==> src/rtl/alu_pkg.sv <==
// Shared opcode encodings, flag bit positions and FSM state type for the
// multi-cycle ALU.
package alu_pkg;

    localparam logic [2:0] ALU_ADD = 3'b000;
    localparam logic [2:0] ALU_SUB = 3'b001;
    localparam logic [2:0] ALU_AND = 3'b010;
    localparam logic [2:0] ALU_ORR = 3'b011;
    localparam logic [2:0] ALU_EOR = 3'b100;
    localparam logic [2:0] ALU_ADC = 3'b101;
    localparam logic [2:0] ALU_MUL = 3'b110;
    localparam logic [2:0] ALU_SBC = 3'b111;

    localparam int FLAG_N = 3;
    localparam int FLAG_Z = 2;
    localparam int FLAG_C = 1;
    localparam int FLAG_V = 0;

    typedef enum logic [1:0] {
        S_IDLE,
        S_BUSY,
        S_DONE
    } state_t;

endpackage

==> src/rtl/alu_addsub.sv <==
// Shared WIDTH+1-bit adder for ADD/SUB/ADC/SBC; subtraction adds ~B plus
// the supplied carry, so C=1 means "no borrow".
module alu_addsub #(
    parameter int WIDTH = 32
) (
    input  logic [WIDTH-1:0] A,
    input  logic [WIDTH-1:0] B,
    input  logic             cin,
    input  logic             sub,
    output logic [WIDTH-1:0] sum,
    output logic             cout,
    output logic             ovf
);

    logic [WIDTH-1:0] b_eff;
    logic [WIDTH:0]   full;

    assign b_eff = sub ? ~B : B;
    assign full  = {1'b0, A} + {1'b0, b_eff} + {{WIDTH{1'b0}}, cin};
    assign sum   = full[WIDTH-1:0];
    assign cout  = full[WIDTH];
    // Signed overflow: operands agree in sign but the result does not.
    assign ovf   = (A[WIDTH-1] == b_eff[WIDTH-1]) && (full[WIDTH-1] != A[WIDTH-1]);

endmodule

==> src/rtl/alu_mc.sv <==
// Multi-cycle ALU with valid/ready on both sides: single-cycle logic/arith
// ops plus an iterative shift-add multiplier; result and flags are registered.
module alu_mc
    import alu_pkg::*;
#(
    parameter int WIDTH  = 32,   // must be >= 4
    parameter bit MUL_EN = 1'b1
) (
    input  logic             clk,
    input  logic             rst_n,
    input  logic             in_valid,
    output logic             in_ready,
    input  logic [WIDTH-1:0] SrcA,
    input  logic [WIDTH-1:0] SrcB,
    input  logic [2:0]       ALUControl,
    input  logic             CarryIn,
    output logic             out_valid,
    input  logic             out_ready,
    output logic [WIDTH-1:0] ALUResult,
    output logic [3:0]       ALUFlag
);

    localparam int CW = $clog2(WIDTH);

    state_t           state;
    logic [WIDTH-1:0] a_sh, b_sh, acc;
    logic [CW-1:0]    count;

    logic [WIDTH-1:0] as_sum;
    logic             as_cout, as_ovf, as_cin, as_sub;
    logic [WIDTH-1:0] res_c, acc_sum;
    logic [3:0]       flags_c, mul_flags;
    logic             c_c, v_c;
    logic             accept, is_mul;

    assign in_ready = (state == S_IDLE) | ((state == S_DONE) & out_ready);
    assign accept   = in_valid & in_ready;
    assign is_mul   = MUL_EN && (ALUControl == ALU_MUL);

    assign as_sub = (ALUControl == ALU_SUB) || (ALUControl == ALU_SBC);
    assign as_cin = (ALUControl == ALU_ADD) ? 1'b0 :
                    (ALUControl == ALU_SUB) ? 1'b1 : CarryIn;

    alu_addsub #(.WIDTH(WIDTH)) u_addsub (
        .A    (SrcA),
        .B    (SrcB),
        .cin  (as_cin),
        .sub  (as_sub),
        .sum  (as_sum),
        .cout (as_cout),
        .ovf  (as_ovf)
    );

    assign acc_sum = acc + (b_sh[0] ? a_sh : '0);

    // NOTE: every signal written here gets a default first so no latch is inferred.
    always_comb begin
        res_c = '0;
        c_c   = 1'b0;
        v_c   = 1'b0;
        case (ALUControl)
            ALU_ADD, ALU_SUB, ALU_ADC, ALU_SBC: begin
                res_c = as_sum;
                c_c   = as_cout;
                v_c   = as_ovf;
            end
            ALU_AND: res_c = SrcA & SrcB;
            ALU_ORR: res_c = SrcA | SrcB;
            ALU_EOR: res_c = SrcA ^ SrcB;
            default: res_c = '0;   // MUL reaches here only when it is illegal
        endcase

        flags_c         = '0;
        flags_c[FLAG_N] = res_c[WIDTH-1];
        flags_c[FLAG_Z] = (res_c == '0);
        flags_c[FLAG_C] = c_c;
        flags_c[FLAG_V] = v_c;

        mul_flags         = '0;
        mul_flags[FLAG_N] = acc_sum[WIDTH-1];
        mul_flags[FLAG_Z] = (acc_sum == '0);
    end

    // NOTE: sequential state uses non-blocking assignments so every register
    // samples pre-edge values regardless of statement order.
    always_ff @(posedge clk or negedge rst_n) begin
        if (!rst_n) begin
            state     <= S_IDLE;
            out_valid <= 1'b0;
            ALUResult <= '0;
            ALUFlag   <= '0;
            a_sh      <= '0;
            b_sh      <= '0;
            acc       <= '0;
            count     <= '0;
        end else begin
            case (state)
                S_IDLE, S_DONE: begin
                    if (accept) begin
                        if (is_mul) begin
                            state     <= S_BUSY;
                            out_valid <= 1'b0;
                            a_sh      <= SrcA;
                            b_sh      <= SrcB;
                            acc       <= '0;
                            count     <= CW'(WIDTH - 1);
                        end else begin
                            state     <= S_DONE;
                            out_valid <= 1'b1;
                            ALUResult <= res_c;
                            ALUFlag   <= flags_c;
                        end
                    end else if ((state == S_DONE) && out_ready) begin
                        state     <= S_IDLE;
                        out_valid <= 1'b0;
                    end
                end
                S_BUSY: begin
                    acc   <= acc_sum;
                    a_sh  <= a_sh << 1;
                    b_sh  <= b_sh >> 1;
                    count <= count - 1'b1;
                    // Always runs the full WIDTH iterations for a fixed latency.
                    if (count == '0) begin
                        state     <= S_DONE;
                        out_valid <= 1'b1;
                        ALUResult <= acc_sum;
                        ALUFlag   <= mul_flags;
                    end
                end
                default: state <= S_IDLE;
            endcase
        end
    end

endmodule
==> config.mk <==
export PLATFORM = ihp-sg13g2
export DESIGN_NAME = alu_mc
export DESIGN_NICKNAME = d
export VERILOG_FILES = /design/src/rtl/alu_pkg.sv /design/src/rtl/alu_addsub.sv /design/src/rtl/alu_mc.sv
export SDC_FILE = /design/constraint.sdc
export NUM_CORES = 1
export LEC_CHECK = 0
export BUFFER_PORTS_ARGS = -buffer_cell sg13g2_buf_2
export CAP_MARGIN = 0
export CORE_ASPECT_RATIO = 1.4
export CORE_MARGIN = 25
export CORE_UTILIZATION = 25
export DETAILED_ROUTE_END_ITERATION = 7
export GPL_TIMING_DRIVEN = 0
export PLACE_DENSITY = 0.4
export SKIP_LAST_GASP = 1
export SLEW_MARGIN = 10
export SYNTH_ARGS = -nofsm -noshare
export SYNTH_HDL_FRONTEND = slang
export SYNTH_SLANG_ARGS = --single-unit
==> constraint.sdc <==
create_clock -name clk -period 3.6 [get_ports clk]
set_clock_uncertainty 0.1 [all_clocks]
set_input_delay 0.36 -clock clk [delete_from_list [all_inputs] [get_ports clk]]
set_output_delay 0.36 -clock clk [all_outputs]
set_load 0.02 [all_outputs]
==> ihp-sg13g2_excerpts/config.mk <==
# Some lines of ihp-sg13g2/config.mk
# A value set with ?= is a default, which the design's own settings replace.
export DONT_USE_CELLS += \
sg13g2_lgcp_1 \
sg13g2_sighold \
sg13g2_slgcp_1 \
sg13g2_dfrbp_2
export MIN_ROUTING_LAYER    ?= Metal2
export MAX_ROUTING_LAYER    ?= Metal5
==> ihp-sg13g2_excerpts/tech.lef <==
# Some lines of ihp-sg13g2/lef/sg13g2_tech.lef
LAYER Metal1
  TYPE ROUTING ;
  DIRECTION HORIZONTAL ;
  PITCH 0.42 ;
  WIDTH 0.16 ;
END Metal1
LAYER Metal2
  TYPE ROUTING ;
  DIRECTION VERTICAL ;
  PITCH 0.48 ;
  WIDTH 0.20 ;
END Metal2
LAYER Metal3
  TYPE ROUTING ;
  DIRECTION HORIZONTAL ;
  PITCH 0.42 ;
  WIDTH 0.20 ;
END Metal3
LAYER Metal4
  TYPE ROUTING ;
  DIRECTION VERTICAL ;
  PITCH 0.48 ;
  WIDTH 0.20 ;
END Metal4
LAYER Metal5
  TYPE ROUTING ;
  DIRECTION HORIZONTAL ;
  PITCH 0.42 ;
  WIDTH 0.20 ;
END Metal5
# Some lines of ihp-sg13g2/lef/sg13g2_stdcell.lef
SITE CoreSite
  CLASS CORE ;
  SIZE 0.48 BY 3.78 ;
END CoreSite
==> ihp-sg13g2_excerpts/setRC.tcl <==
# Some lines of ihp-sg13g2/setRC.tcl
# kohm/um and pF/um, for estimates until the routed wires are extracted.
set_layer_rc -layer Metal2 -resistance 2.53519E-03 -capacitance 1.69121E-04
set_layer_rc -layer Metal3 -resistance 1.54329E-03 -capacitance 1.82832E-04
set_layer_rc -layer Metal4 -resistance 6.31424E-04 -capacitance 1.66454E-04
set_layer_rc -layer Metal5 -resistance 6.84051E-04 -capacitance 8.57431E-05
set_wire_rc -signal -resistance 2.07259E-03 -capacitance 1.73072E-04
set_wire_rc -clock -resistance 2.48603E-03 -capacitance 1.44812E-04
==> ihp-sg13g2_excerpts/cells.lib <==
/* An excerpt, not the whole library; the values are those that the flow read. Cells: for some kinds
   of gate, the type with the most total area after synthesis of run 1. It also covers part of the
   worst setup path after layout of run 1. Delay tables are given for some arcs of that path. Where
   several tables fit an arc's edges, the slowest sets its delay; tables that set no delay on this
   path are left out. The other tables are samples, cut to their first index points. Other cells,
   attributes and tables are omitted. */
/* ihp-sg13g2/lib/sg13g2_stdcell_typ_1p20V_25C.lib */
library (sg13g2_stdcell_typ_1p20V_25C) {
  delay_model : table_lookup;
  capacitive_load_unit (1,pf);
  leakage_power_unit : "1pW";
  time_unit : "1ns";
  voltage_unit : "1V";
  nom_temperature : 25;
  nom_voltage : 1.2;
  operating_conditions (sg13g2_stdcell_typ_1p20V_25C) {
    process : 1;
    temperature : 25;
    voltage : 1.2;
  }
  lu_table_template (TIMING_DELAY_7x7ds1) {
    variable_1 : input_net_transition;
    variable_2 : total_output_net_capacitance;
  }
  power_lut_template (passive_POWER_7x1ds1) {
    variable_1 : input_transition_time;
  }
  cell (sg13g2_a21o_1) {
    area : 12.7008;
    pin (X) {
      direction : "output";
      function : "((A1*A2)+B1)";
      max_capacitance : 0.3;
      timing () {
        related_pin : "A2";
        timing_sense : positive_unate;
        timing_type : combinational;
        when : "!B1";
        cell_rise (TIMING_DELAY_7x7ds1) {
          index_1 ("0.0186, 0.0966, 0.174, 0.3294, 0.6408, 1.263, 2.5074");
          index_2 ("0.001, 0.0234, 0.039, 0.0648, 0.108, 0.18, 0.3");
          values ( \
            "0.0846909, 0.155278, 0.199183, 0.271057, 0.390935, 0.59023, 0.922085", \
            "0.117911, 0.188922, 0.232824, 0.304773, 0.424575, 0.62442, 0.95584", \
            "0.142171, 0.214277, 0.258252, 0.330322, 0.450171, 0.649512, 0.981379", \
            "0.17877, 0.252846, 0.296815, 0.3688, 0.488619, 0.687889, 1.01985", \
            "0.232075, 0.311295, 0.355585, 0.427341, 0.546953, 0.74658, 1.07855", \
            "0.304253, 0.394796, 0.439326, 0.510855, 0.629981, 0.829792, 1.16153", \
            "0.400099, 0.509819, 0.556676, 0.629451, 0.749362, 0.949057, 1.28164" \
          );
        }
      }
    }
    pin (A1) {
      direction : "input";
      capacitance : 0.00271758;
      rise_capacitance : 0.00270998;
      fall_capacitance : 0.00272519;
    }
    pin (A2) {
      direction : "input";
      capacitance : 0.00280734;
      rise_capacitance : 0.00285139;
      fall_capacitance : 0.00276328;
    }
    pin (B1) {
      direction : "input";
      capacitance : 0.00263163;
      rise_capacitance : 0.00269596;
      fall_capacitance : 0.00256731;
    }
  }
  cell (sg13g2_a21oi_1) {
    area : 9.072;
    cell_leakage_power : 114.477;
    pin (Y) {
      direction : "output";
      function : "!((A1*A2)+B1)";
      max_capacitance : 0.3;
    }
    pin (A1) {
      direction : "input";
      capacitance : 0.00301392;
      rise_capacitance : 0.00298592;
      fall_capacitance : 0.00304192;
    }
    pin (A2) {
      direction : "input";
      capacitance : 0.00304949;
      rise_capacitance : 0.00309582;
      fall_capacitance : 0.00300316;
    }
    pin (B1) {
      direction : "input";
      capacitance : 0.00287829;
      rise_capacitance : 0.0029488;
      fall_capacitance : 0.00280779;
    }
  }
  cell (sg13g2_dfrbpq_1) {
    area : 48.9888;
    cell_leakage_power : 510.516;
    pin (Q) {
      direction : "output";
      function : "IQ";
      max_capacitance : 0.3;
    }
    pin (CLK) {
      direction : "input";
      capacitance : 0.00276968;
      rise_capacitance : 0.00296935;
      fall_capacitance : 0.00253673;
      internal_power () {
        rise_power (passive_POWER_7x1ds1) {
          index_1 ("0.0186, 0.0966");
          values ( \
            "0.0110468, 0.0106605" \
          );
        }
      }
    }
    pin (D) {
      direction : "input";
      capacitance : 0.00141962;
      rise_capacitance : 0.00140953;
      fall_capacitance : 0.00142972;
    }
    pin (RESET_B) {
      direction : "input";
      capacitance : 0.00508666;
      rise_capacitance : 0.00509659;
      fall_capacitance : 0.00507838;
    }
    ff (IQ,IQN) {
      clear : "RESET_B'";
      clocked_on : "CLK";
      next_state : "D";
    }
  }
  cell (sg13g2_nand4_1) {
    area : 10.8864;
    pin (Y) {
      direction : "output";
      function : "!(A*B*C*D)";
      max_capacitance : 0.3;
      timing () {
        related_pin : "A";
        timing_sense : negative_unate;
        timing_type : combinational;
        cell_rise (TIMING_DELAY_7x7ds1) {
          index_1 ("0.0186, 0.0966, 0.174, 0.3294, 0.6408, 1.263, 2.5074");
          index_2 ("0.001, 0.0234, 0.039, 0.0648, 0.108, 0.18, 0.3");
          values ( \
            "0.0272544, 0.0907524, 0.133989, 0.205571, 0.324984, 0.524647, 0.856507", \
            "0.0525253, 0.133998, 0.17854, 0.250373, 0.369852, 0.569288, 0.901467", \
            "0.0650716, 0.168484, 0.217994, 0.292364, 0.412489, 0.611684, 0.943915", \
            "0.0814472, 0.222153, 0.284059, 0.370227, 0.497999, 0.699821, 1.03207", \
            "0.0997191, 0.299722, 0.383367, 0.49595, 0.649433, 0.870393, 1.21101", \
            "0.115788, 0.398111, 0.518628, 0.67223, 0.877459, 1.15124, 1.53689", \
            "0.120122, 0.51377, 0.687656, 0.911749, 1.19725, 1.56992, 2.06166" \
          );
        }
      }
    }
    pin (A) {
      direction : "input";
      capacitance : 0.00287103;
      rise_capacitance : 0.00290247;
      fall_capacitance : 0.00283958;
    }
    pin (B) {
      direction : "input";
      capacitance : 0.00301034;
      rise_capacitance : 0.00310698;
      fall_capacitance : 0.00291369;
    }
    pin (C) {
      direction : "input";
      capacitance : 0.00302907;
      rise_capacitance : 0.00313842;
      fall_capacitance : 0.00291972;
    }
    pin (D) {
      direction : "input";
      capacitance : 0.00299934;
      rise_capacitance : 0.00312127;
      fall_capacitance : 0.00287742;
    }
  }
  cell (sg13g2_o21ai_1) {
    area : 9.072;
    cell_leakage_power : 126.64;
    pin (Y) {
      direction : "output";
      function : "!((A1+A2)*B1)";
      max_capacitance : 0.3;
    }
    pin (A1) {
      direction : "input";
      capacitance : 0.00337155;
      rise_capacitance : 0.00346418;
      fall_capacitance : 0.00327892;
    }
    pin (A2) {
      direction : "input";
      capacitance : 0.0033406;
      rise_capacitance : 0.00352754;
      fall_capacitance : 0.00315366;
    }
    pin (B1) {
      direction : "input";
      capacitance : 0.00320963;
      rise_capacitance : 0.00329962;
      fall_capacitance : 0.00311964;
    }
  }
}
# [The excerpt's cells in the synthesized netlist of run 1]
[synth_cell_usage] cell_type="dfrbpq_1" n=139 total_area_um2=6809.4
[synth_cell_usage] cell_type="o21ai_1" n=272 total_area_um2=2467.6
[synth_cell_usage] cell_type="a21oi_1" n=234 total_area_um2=2122.8
[synth_cell_usage] cell_type="a21o_1" n=73 total_area_um2=927.2
[synth_cell_usage] cell_type="nand4_1" n=43 total_area_um2=468.1
[synth_cell_usage] cell_type="types not in the excerpt (29)" n=1585 total_area_um2=14647.5
[synth_cell_usage] cell_type="total" n=2346 total_area_um2=27442.6

# [Worst setup path after layout of run 1, arc by arc]
# With extracted wires. A load is pins plus wire; the timer also models wire resistance, so a delay can differ from the table's value at that load.
[layout_path_start] path_type="input to register" input_arrival_ns=0.3600
[layout_path_arcs] cell_type="buf_16" arc="A->X" edge_in_out="fall->fall" wire_delay_in_ns=0.0003 input_slew_ns=0.0006 output_load_pF=0.0293 arc_delay_ns=0.0596
[layout_path_arcs] cell_type="buf_16" arc="A->X" edge_in_out="fall->fall" wire_delay_in_ns=0.0004 input_slew_ns=0.0207 output_load_pF=0.0252 arc_delay_ns=0.0684
[layout_path_arcs] cell_type="buf_16" arc="A->X" edge_in_out="fall->fall" wire_delay_in_ns=0.0005 input_slew_ns=0.0207 output_load_pF=0.0218 arc_delay_ns=0.0678
[layout_path_arcs] cell_type="buf_8" arc="A->X" edge_in_out="fall->fall" wire_delay_in_ns=0.0001 input_slew_ns=0.0201 output_load_pF=0.0246 arc_delay_ns=0.0720
[layout_path_arcs] cell_type="a221oi_1" arc="B2->Y" edge_in_out="fall->rise" wire_delay_in_ns=0.0002 input_slew_ns=0.0243 output_load_pF=0.0129 arc_delay_ns=0.2152
[layout_path_arcs] cell_type="nand4_1" arc="B->Y" edge_in_out="rise->fall" wire_delay_in_ns=0.0002 input_slew_ns=0.2195 output_load_pF=0.0127 arc_delay_ns=0.2298
[layout_path_arcs] cell_type="a221oi_1" arc="B2->Y" edge_in_out="fall->rise" wire_delay_in_ns=0.0002 input_slew_ns=0.1859 output_load_pF=0.0037 arc_delay_ns=0.1849
[layout_path_arcs] cell_type="a221oi_1" arc="B2->Y" edge_in_out="rise->fall" wire_delay_in_ns=0.0000 input_slew_ns=0.1283 output_load_pF=0.0112 arc_delay_ns=0.1373
[layout_path_arcs] cell_type="buf_4" arc="A->X" edge_in_out="fall->fall" wire_delay_in_ns=0.0002 input_slew_ns=0.1137 output_load_pF=0.0348 arc_delay_ns=0.1290
[layout_path_arcs] cell_type="or4_2" arc="D->X" edge_in_out="fall->fall" wire_delay_in_ns=0.0007 input_slew_ns=0.0424 output_load_pF=0.0370 arc_delay_ns=0.2766
[layout_path_arcs] cell_type="nand4_1" arc="D->Y" edge_in_out="fall->rise" wire_delay_in_ns=0.0013 input_slew_ns=0.1131 output_load_pF=0.0103 arc_delay_ns=0.1050
[layout_path_arcs] cell_type="a221oi_1" arc="B1->Y" edge_in_out="rise->fall" wire_delay_in_ns=0.0001 input_slew_ns=0.0788 output_load_pF=0.0039 arc_delay_ns=0.0834
[layout_path_arcs] cell_type="[... 6 more ...]"
[layout_path_arcs] cell_type="buf_8" arc="A->X" edge_in_out="fall->fall" wire_delay_in_ns=0.0001 input_slew_ns=0.0387 output_load_pF=0.0133 arc_delay_ns=0.0770
[layout_path_arcs] cell_type="buf_8" arc="A->X" edge_in_out="fall->fall" wire_delay_in_ns=0.0001 input_slew_ns=0.0212 output_load_pF=0.0131 arc_delay_ns=0.0685
[layout_path_arcs] cell_type="a21oi_2" arc="A2->Y" edge_in_out="fall->rise" wire_delay_in_ns=0.0002 input_slew_ns=0.0205 output_load_pF=0.0034 arc_delay_ns=0.0587
[layout_path_arcs] cell_type="and3_2" arc="A->X" edge_in_out="rise->rise" wire_delay_in_ns=0.0000 input_slew_ns=0.0435 output_load_pF=0.0358 arc_delay_ns=0.1901
[layout_path_arcs] cell_type="nand4_1" arc="D->Y" edge_in_out="rise->fall" wire_delay_in_ns=0.0007 input_slew_ns=0.0974 output_load_pF=0.0046 arc_delay_ns=0.1381
[layout_path_arcs] cell_type="and3_1" arc="A->X" edge_in_out="fall->fall" wire_delay_in_ns=0.0000 input_slew_ns=0.1139 output_load_pF=0.0046 arc_delay_ns=0.1094
[layout_path_arcs] cell_type="nand4_1" arc="A->Y" edge_in_out="fall->rise" wire_delay_in_ns=0.0000 input_slew_ns=0.0278 output_load_pF=0.0057 arc_delay_ns=0.0441
[layout_path_arcs] cell_type="buf_4" arc="A->X" edge_in_out="rise->rise" wire_delay_in_ns=0.0000 input_slew_ns=0.0524 output_load_pF=0.0219 arc_delay_ns=0.1059
[layout_path_arcs] cell_type="nand2b_1" arc="B->Y" edge_in_out="rise->fall" wire_delay_in_ns=0.0008 input_slew_ns=0.0389 output_load_pF=0.0032 arc_delay_ns=0.0537
[layout_path_arcs] cell_type="or4_1" arc="A->X" edge_in_out="fall->fall" wire_delay_in_ns=0.0000 input_slew_ns=0.0350 output_load_pF=0.0068 arc_delay_ns=0.2144
[layout_path_arcs] cell_type="nor4_2" arc="C->Y" edge_in_out="fall->rise" wire_delay_in_ns=0.0000 input_slew_ns=0.0533 output_load_pF=0.0034 arc_delay_ns=0.1163
[layout_path_arcs] cell_type="a21o_1" arc="A2->X" edge_in_out="rise->rise" wire_delay_in_ns=0.0000 input_slew_ns=0.0938 output_load_pF=0.0031 arc_delay_ns=0.1232
[layout_path_end] t_arrival_ns=4.0044 required_time_ns=3.6804 slack_ns=-0.3240

==> impl_metrics.yaml, run 1 <==
sta:
  fanout_violations: 2
  worst_slew_margin_rel: 0.751
  fin_ws_ns: -0.324
  hold_viol: 0
  timing.fmax_ghz: 0.255
  setup_viol: 9
  fin_crit_sh: 1.09
  min_period_ns: 3.92
  drv_slew: 0
  holdWs_ns: 0.176
  rsz0062_at_grt: "yes"
  tightestPinTransition_ns: 0.623
power_and_ir_drop:
  internal_power_mw: 6.39
  power_leakage_nw: 4830
  swShare: 0.336
  peakVddDrop_v: 0.00581
  clkPwrFrac: 0.282
  comb_power_share: 0.398
  power.total_mw: 9.64
  switchingPower_mw: 3.24
  seqPwrFrac: 0.320
  power.density_nw_per_um2: 288
floorplan:
  die_area_um2: 146000
  ios: 110
  core_um2: 109000
  tap_cells: 0
  chipWidth_um: 330
  start_util: 0.252
  die_h_um: 442
  row_count: 103
cts:
  clkTransAtPathRegs_ns: 0.02
  clock_latency_ns: 0.30
  cts_buffers: 49
  cts.sinks: 139
  ctsHtreeMaxLevel: 5
  clock-root-buffer: "buf_16"
  ctsHoldBuffers: 0
  cts_buffer_depth: 3
  tritoncts: "done"
setup_path:
  crit_arrival_ns: 4.00
  critPathCaptureType: "flip-flop"
  critPathSlowestCell: "or4_2"
  crit_family: "simple AND/OR/NAND/NOR gates"
  r2r-start: "b_sh[0]"
  worstPathRequired_ns: 3.68
  crit_start: "ALUControl[1]"
  critPathBufInv: 12
  start_kind: "primary input"
  cpMostUsedCell: "nand4_1"
  worstSetupPathType: "primary input to flip-flop"
  crit_fanout: 6
  critPathMaxStageDelay_ns: 0.28
cells_and_area:
  most-common-layout-cells: "507 x buf_1, 279 x nor2_1, 272 x o21ai_1"
  final_cell_count_no_fill: 2757
  final_common_cell: "buf_1"
  drive_above_1_share: 0.102
  area_delta_synth_final_pct: 22.0
  finalNetCount: 2819
logic_synthesis:
  yosysWarnings: 1
  netlist_instances: 2346
  synth_flop_cell: "dfrbpq_1"
  syn_avg_cell_area_um2: 11.7
  syn-cell-area_um2: 27400
  ys_ff_latch: 139
  syn_nets: 2418
  synth.distinct_cells: 34
  ys_seq_area_frac: 0.248
routing:
  wire_per_inst_um: 38.4
  wl_um: 106000
  drcViolationCount: 0
  viasPerCell: 6.80
  drt-metal2-wl_um: 54500
  dr_wl_metal4_um: 8620
  ant_nets: 0
  drtIter0Drc: 1446
  dr.pass1.iters: 5
  dr_wl_metal3_um: 42600
  vias: 18750
placed_design:
  hpwl_um: 87400
  dp_slack_ns: -2.20
  port_buffers: 52
  routabilityCongestion: 0.506
  dp_cells: 2584
hold_path:
  hp-class: "flip-flop to flip-flop"
  hp-start: "ALUResult[22]"
global_route:
  grt_max_degree: 17
  antenna_found_initial: 1
  grt_overflow: 0
  first_global_vias: 17681
  grt.total_usage: 0.0931
  grt_pass1_wl_um: 149000
flow_run:
  cap_violations: 0
outcome:
  outcome: "finished with violations"
  violations: "fanout limit, setup timing"
==> path summary, 6_finish.rpt <==
| check | to | slack (ns) | depth (start not counted) |
|---|---|---|---|
| worst max-delay path | ALUFlag[2] | -0.32 | 30 |
| worst min-delay path | ALUResult[22] | 0.18 | 2 |
| worst max register to register | ALUFlag[2] | -0.20 | 22 |
| worst min register to register | ALUResult[22] | 0.18 | 2 |
| max in group asynchronous | b_sh[1] | 1.85 | 6 |
| min in group asynchronous | acc[25] | 0.35 | 2 |
==> metal layers <==
metal	track usage	vias up	share of wire
Metal5	0	-	0.00080
Metal4	0.0116	10	0.082
Metal3	0.133	854	0.40
Metal2	0.238	8947	0.52
Metal1	-	8939	-
==> power by group through the flow <==
| stage | clock, mW | sequential [mW] | combinational (mW) |
|---|---|---|---|
| after detailed placement | 0 | 3.09 | 3.55 |
| after floorplan | 0 | 3.14 | 2.35 |
| after global placement | 0 | 3.10 | 3.37 |
| after CTS | 2.73 | 3.08 | 3.73 |
| final | 2.72 | 3.08 | 3.84 |
| after global routing | 2.81 | 3.12 | 4.23 |
==> per-stage QoR <==
step                      cell area, um2  setup TNS [ns]   util
after floorplan                    27400               0      -
after global placement             27900           -8.27  0.257
after detailed placement           29300          -31.14  0.269
after CTS                          33000          -0.822  0.304
after global routing               33500           -2.79  0.308
final                              33500           -1.16  0.308
==> registers in the layout (all words and copies together), names as in the netlist <==
register   count
count          5
ALUResult     32
b_sh          32
state          2
ALUFlag        3
a_sh          32
acc           32
out_valid      1
==> synthesized netlist by cell type (37+ instances only) <==
library cell | count | share of area
nor2_1 | 290 | 0.077
buf_1 | 277 | 0.073
o21ai_1 | 272 | 0.090
a21oi_1 | 234 | 0.077
nand2_1 | 215 | 0.057
dfrbpq_1 | 139 | 0.25
xnor2_1 | 107 | 0.057
inv_1 | 101 | 0.020
a221oi_1 | 75 | 0.040
a21o_1 | 73 | 0.034
nand3_1 | 68 | 0.022
nor3_1 | 62 | 0.020
a22oi_1 | 53 | 0.021
and2_1 | 51 | 0.017
nand4_1 | 43 | 0.017
nand2b_1 | 41 | 0.014
or2_1 | 37 | 0.012
==> kinds of logic (layout without fill, tap and decap cells) <==
family / after synthesis / after routing / synth area share
and+or+nand+nor: 911 / 911 / 0.281
AOI/OAI and AO/OA: 708 / 708 / 0.262
buffers and inverters: 417 / 827 / 0.113
DFF: 139 / 139 / 0.248
xor gates and xnor gates: 136 / 136 / 0.0719
muxes: 35 / 35 / 0.0231
other: 0 / 1 / 0
==> cell type report <==
type,count,area [um2]
timing repair buffer,368,3360
antenna,1,5.44
buffer,298,2560
clock inverter,11,59.9
inverter,101,550
multi-input combinational,1790,17900
sequential,139,6810
fill,7644,75300
clock buffer,49,2220
==> worst min-delay path, cell delays in order (launching register included) <==
cell and delay (ns):
dfrbpq_1 0.17, nand2_1 0.03, o21ai_1 0.04
==> timing repair <==
item / CTS / global route
gates resized for setup: 119 / 62
setup buffers: 103 / 40
setup endpoints to repair: 36 / 21
pin swaps: 54 / 70
No activity file was read; power rests on OpenSTA's default activity.
==> run 2, diff against run 1 <==
Settings changed: MAX_ROUTING_LAYER set to Metal4.
==> run 2 against run 1 <==
Against the previous run:
- the run still ends with fanout limit, setup timing unresolved
- worst setup slack improved by 0.016 ns
- first-iteration DRC count rose by 2.4%
- maximum frequency rose by 0.42%
==> impl_metrics.yaml, run 2 (synthesis results as in run 1) <==
sta:
  setup_viol: 9
  fin_crit_sh: 1.09
  timing.fmax_ghz: 0.256
  fanout_violations: 2
  fin_ws_ns: -0.308
  holdWs_ns: 0.176
  hold_viol: 0
  fin_tns_setup_ns: -1.07
  min_period_ns: 3.91
  rsz0062_at_grt: "yes"
  drv_slew: 0
  worst_slew_margin_rel: 0.749
  tightestPinTransition_ns: 0.629
routing:
  wire_per_inst_um: 38.4
  dr.pass1.iters: 5
  drcViolationCount: 0
  ant_nets: 0
  dr_wl_metal4_um: 8320
  vias: 18731
  drt-metal2-wl_um: 54800
  wl_um: 106000
  drtIter0Drc: 1481
  dr_wl_metal3_um: 42900
  viasPerCell: 6.80
cts:
  cts.sinks: 139
  ctsHtreeMaxLevel: 5
  clock-root-buffer: "buf_16"
  cts_buffers: 49
  ctsHoldBuffers: 0
  clock_latency_ns: 0.30
  cts_buffer_depth: 3
  tritoncts: "done"
  clkTransAtPathRegs_ns: 0.02
cells_and_area:
  most-common-layout-cells: "507 x buf_1, 280 x nor2_1, 272 x o21ai_1"
  utilization: 0.308
  finalNetCount: 2818
  finalInstanceArea_um2: 33500
  final_cell_count_no_fill: 2756
  area_delta_synth_final_pct: 22.1
  drive_above_1_share: 0.101
  final_common_cell: "buf_1"
power_and_ir_drop:
  power_leakage_nw: 4830
  power.total_mw: 9.64
  power.density_nw_per_um2: 287
  peakVddDrop_v: 0.00537
outcome:
  violations: "fanout limit, setup timing"
  outcome: "finished with violations"
placed_design:
  place_area_um2: 29300
  port_buffers: 52
  dp_slack_ns: -2.20
  routabilityCongestion: 0.614
  hpwl_um: 87400
  dp_cells: 2584
setup_path:
  regToRegSetupSlack_ns: -0.22
  crit_arrival_ns: 3.99
  r2r-start: "b_sh[0]"
  rr_endpoint: "ALUFlag[2]"
  r2r_cells: 22
  critPathSlowestCell: "or4_2"
  critPathMaxStageDelay_ns: 0.28
  crit_fanout: 6
  worstPathRequired_ns: 3.68
  start_kind: "primary input"
  critPathCaptureType: "flip-flop"
  worstSetupPathType: "primary input to flip-flop"
  cpMostUsedCell: "nand4_1"
floorplan:
  die_area_um2: 146000
  row_count: 103
  core_um2: 109000
  tap_cells: 0
  chipWidth_um: 330
  die_h_um: 442
  start_util: 0.252
  ios: 110
global_route:
  use_metal3: 0.133
  grt.busiest_layer: "Metal2"
  grt.total_usage: 0.128
  grtUsagemetal4: 0.0131
  grt_overflow: 0
  grt_max_degree: 17
  first_global_vias: 17793
  grt_pass1_wl_um: 149000
  antenna_found_initial: 1
  metal2_usage: 0.237
flow_run:
  cap_violations: 0
hold_path:
  worstHoldPathCells: 2
  hp-class: "flip-flop to flip-flop"
  hp-start: "ALUResult[22]"
  hold_end: "ALUResult[22]"
## run 2: changes by cell type in the layout (fill, tap and decap cells not counted)
cell     before  now
a21oi_1     216  215
a21oi_2      19   20
and4_1       11   12
and4_2        3    2
buf_16       59   60
buf_2       106  103
buf_4        21   23
buf_8        22   21
nor2_1      279  280
nor2_2       12   11
## run 2: final cells by class
class	count	area (um2)
Antenna cell	1	5.44
Fill cell	7637	75200
Inverter	101	550
Sequential cell	139	6810
Clock inverter	11	59.9
Buffer	299	2580
Timing Repair Buffer	366	3360
Multi-Input combinational cell	1790	17900
Clock buffer	49	2220
## run 2: power breakdown
part | switching [mW] | internal [mW]
clock network | 0.732 | 1.98
registers | 0.153 | 2.93
logic | 2.35 | 1.49
total | 3.24 | 6.39
## run 2: worst max path at each step
| stage | from | endpoint | slack (ns) | cells past startpoint |
|---|---|---|---|---|
| after global placement | ALUControl[1] | ALUFlag[2] | -1.00 | 26 |
| after detailed placement | ALUControl[1] | ALUFlag[2] | -2.20 | 31 |
| after global routing | ALUControl[1] | ALUFlag[2] | -0.44 | 33 |
| after CTS | b_sh[0] | ALUFlag[2] | -0.24 | 22 |
| after floorplan | ALUControl[0] | ALUFlag[2] | 0.008 | 29 |
| final | ALUControl[1] | ALUFlag[2] | -0.31 | 30 |
## run 2: timing repair
action,4_1_cts,5_1_grt
endpoints found under the hold margin,0,0
resized for setup,119,67
setup buffers,103,38
setup endpoints to repair,36,21
pin swaps,54,64
## run 2: worst max-delay path: cells and delay by family
family	cells	cell delay [ns]
compound gates	6	0.77
buf+inv	11	0.98
simple gates	13	1.89
## run 2: per-layer routing
metal / part of all wire / vias up
Metal1: - / 8934
Metal3: 0.40 / 813
Metal2: 0.52 / 8984
Metal5: 0 / -
Metal4: 0.079 / 0
==> run 3, diff against run 2 <==
Settings changed: HOLD_SLACK_MARGIN set to 0.08, SKIP_LAST_GASP 1 to not set.
==> run 3 against run 2 <==
Against the previous run:
- the run still ends with fanout limit, setup timing unresolved
- non-clock buffer count up 5
- utilization up 0.20 points
- sequential share of layout area fell by 0.13 points
- critical path type unchanged
- sequential cell count unchanged
- worst setup slack worse by 0.00096 ns
- final cell count increased by 0.18%
- combinational power about the same
==> impl_metrics.yaml, run 3 (synthesis results as in run 1) <==
floorplan:
  chipWidth_um: 330
  tap_cells: 0
  die_h_um: 442
  row_count: 103
  ios: 110
  start_util: 0.252
  die_area_um2: 146000
  core_um2: 109000
setup_path:
  regToRegSetupSlack_ns: -0.23
  rr_endpoint: "ALUFlag[2]"
  start_kind: "primary input"
  worstPathRequired_ns: 3.68
  critPathBufInv: 12
  cpMostUsedCell: "buf_16"
  critPathMaxStageDelay_ns: 0.21
  worstSetupPathType: "primary input to flip-flop"
  crit_arrival_ns: 3.99
  r2r_cells: 22
  critPathCaptureType: "flip-flop"
  crit_fanout: 6
  crit_family: "compound AO/OA/AOI/OAI gates"
  r2r-start: "b_sh[0]"
  critPathSlowestCell: "a221oi_1"
routing:
  viasPerCell: 6.80
  vias: 18785
  wl_um: 106000
  drtIter0Drc: 1383
  drcViolationCount: 0
  dr.pass1.iters: 5
  wire_per_inst_um: 38.4
  ant_nets: 0
cells_and_area:
  area_delta_synth_final_pct: 22.9
  finalNetCount: 2823
  final_common_cell: "buf_1"
  finalInstanceArea_um2: 33700
  drive_above_1_share: 0.104
  most-common-layout-cells: "503 x buf_1, 278 x nor2_1, 272 x o21ai_1"
sta:
  timing.fmax_ghz: 0.256
  drv_slew: 0
  fin_ws_ns: -0.309
  worst_slew_margin_rel: 0.768
  fin_crit_sh: 1.09
  setup_viol: 9
  fin_tns_setup_ns: -1.29
  fanout_violations: 2
  tightestPinTransition_ns: 0.583
  hold_viol: 0
  rsz0062_at_grt: "yes"
  min_period_ns: 3.91
  holdWs_ns: 0.176
global_route:
  grtUsagemetal4: 0.0131
  grt_overflow: 0
  antenna_found_initial: 1
  grt.total_usage: 0.128
  grt.busiest_layer: "Metal2"
  grt_pass1_wl_um: 149000
  metal2_usage: 0.237
  use_metal3: 0.133
  grt_max_degree: 17
  first_global_vias: 17794
cts:
  cts_buffers: 49
  clock-root-buffer: "buf_16"
  ctsHoldBuffers: 0
  cts_buffer_depth: 3
  clkTransAtPathRegs_ns: 0.02
  tritoncts: "done"
  ctsHtreeMaxLevel: 5
  cts.sinks: 139
  clock_latency_ns: 0.30
power_and_ir_drop:
  power.density_nw_per_um2: 287
  peakVddDrop_v: 0.00582
  power_leakage_nw: 4820
  power.total_mw: 9.67
placed_design:
  routabilityCongestion: 0.614
  place_area_um2: 29300
  dp_slack_ns: -2.20
  hpwl_um: 87400
  port_buffers: 52
outcome:
  outcome: "finished with violations"
  violations: "fanout limit, setup timing"
flow_run:
  cap_violations: 0
hold_path:
  hp-class: "flip-flop to flip-flop"
  worstHoldPathCells: 2
  hp-start: "ALUResult[22]"
  hold_end: "ALUResult[22]"
[run 3: cell count changes in the layout (fill, tap and decap cells not counted)]
cell / previous run / this run
a21o_2: 2 / 1
a21oi_2: 20 / 21
nor2_2: 11 / 13
buf_4: 23 / 19
a21oi_1: 215 / 214
a21o_1: 71 / 72
and4_2: 2 / 1
buf_2: 103 / 110
buf_8: 21 / 23
buf_1: 507 / 503
and4_1: 12 / 13
nor2_1: 280 / 278
buf_16: 60 / 64
[run 3: worst max path at each step]
| stage | from | to | cells past startpoint |
|---|---|---|---|
| global placement | ALUControl[1] | ALUFlag[2] | 26 |
| detailed placement | ALUControl[1] | ALUFlag[2] | 31 |
| finish | ALUControl[1] | ALUFlag[2] | 32 |
| CTS | ALUControl[1] | ALUFlag[2] | 31 |
| global route | b_sh[0] | ALUFlag[2] | 22 |
| floorplan | ALUControl[0] | ALUFlag[2] | 29 |
[run 3: per-stage QoR]
step           instances   util
3_5_place_dp        2584  0.269
3_3_place_gp        2398  0.257
4_1_cts             2737  0.304
6_report            2761  0.310
2_1_floorplan       2346      -
5_1_grt             2760  0.310
[run 3: cell type report]
cell class	count	area (um2)
Antenna cell	1	5.44
Buffer	299	2610
Inverter	101	550
Timing Repair Buffer	371	3540
Multi-Input combinational cell	1790	17900
Clock inverter	11	59.9
Sequential cell	139	6810
Fill cell	7622	75000
Clock buffer	49	2220
[run 3: power breakdown]
part / internal [mW] / switching (mW) / total, mW
sequential: 2.93 / 0.153 / 3.08
clock: 1.98 / 0.734 / 2.72
combinational: 1.51 / 2.36 / 3.87
[run 3: what timing repair did]
action / 4_1_cts / 5_1_grt
endpoints found under the setup margin: 36 / 21
gates resized for setup: 130 / 69
setup buffers: 103 / 41
pin swaps: 55 / 62
[run 3: worst register-to-register path: cells and delay by family (launching register included)]
family / cells / stage delay [ns]
buffers and inverters: 9 / 1.22
DFF: 1 / 0.17
and+or+nand+nor: 10 / 1.91
AOI/OAI and AO/OA: 2 / 0.20
xor gates and xnor gates: 1 / 0.12
[run 3: per-layer routing]
layer	wire, um	vias to the layer above
Metal5	0	-
Metal1	-	8945
Metal4	8480	0
Metal3	42800	826
Metal2	54600	9014
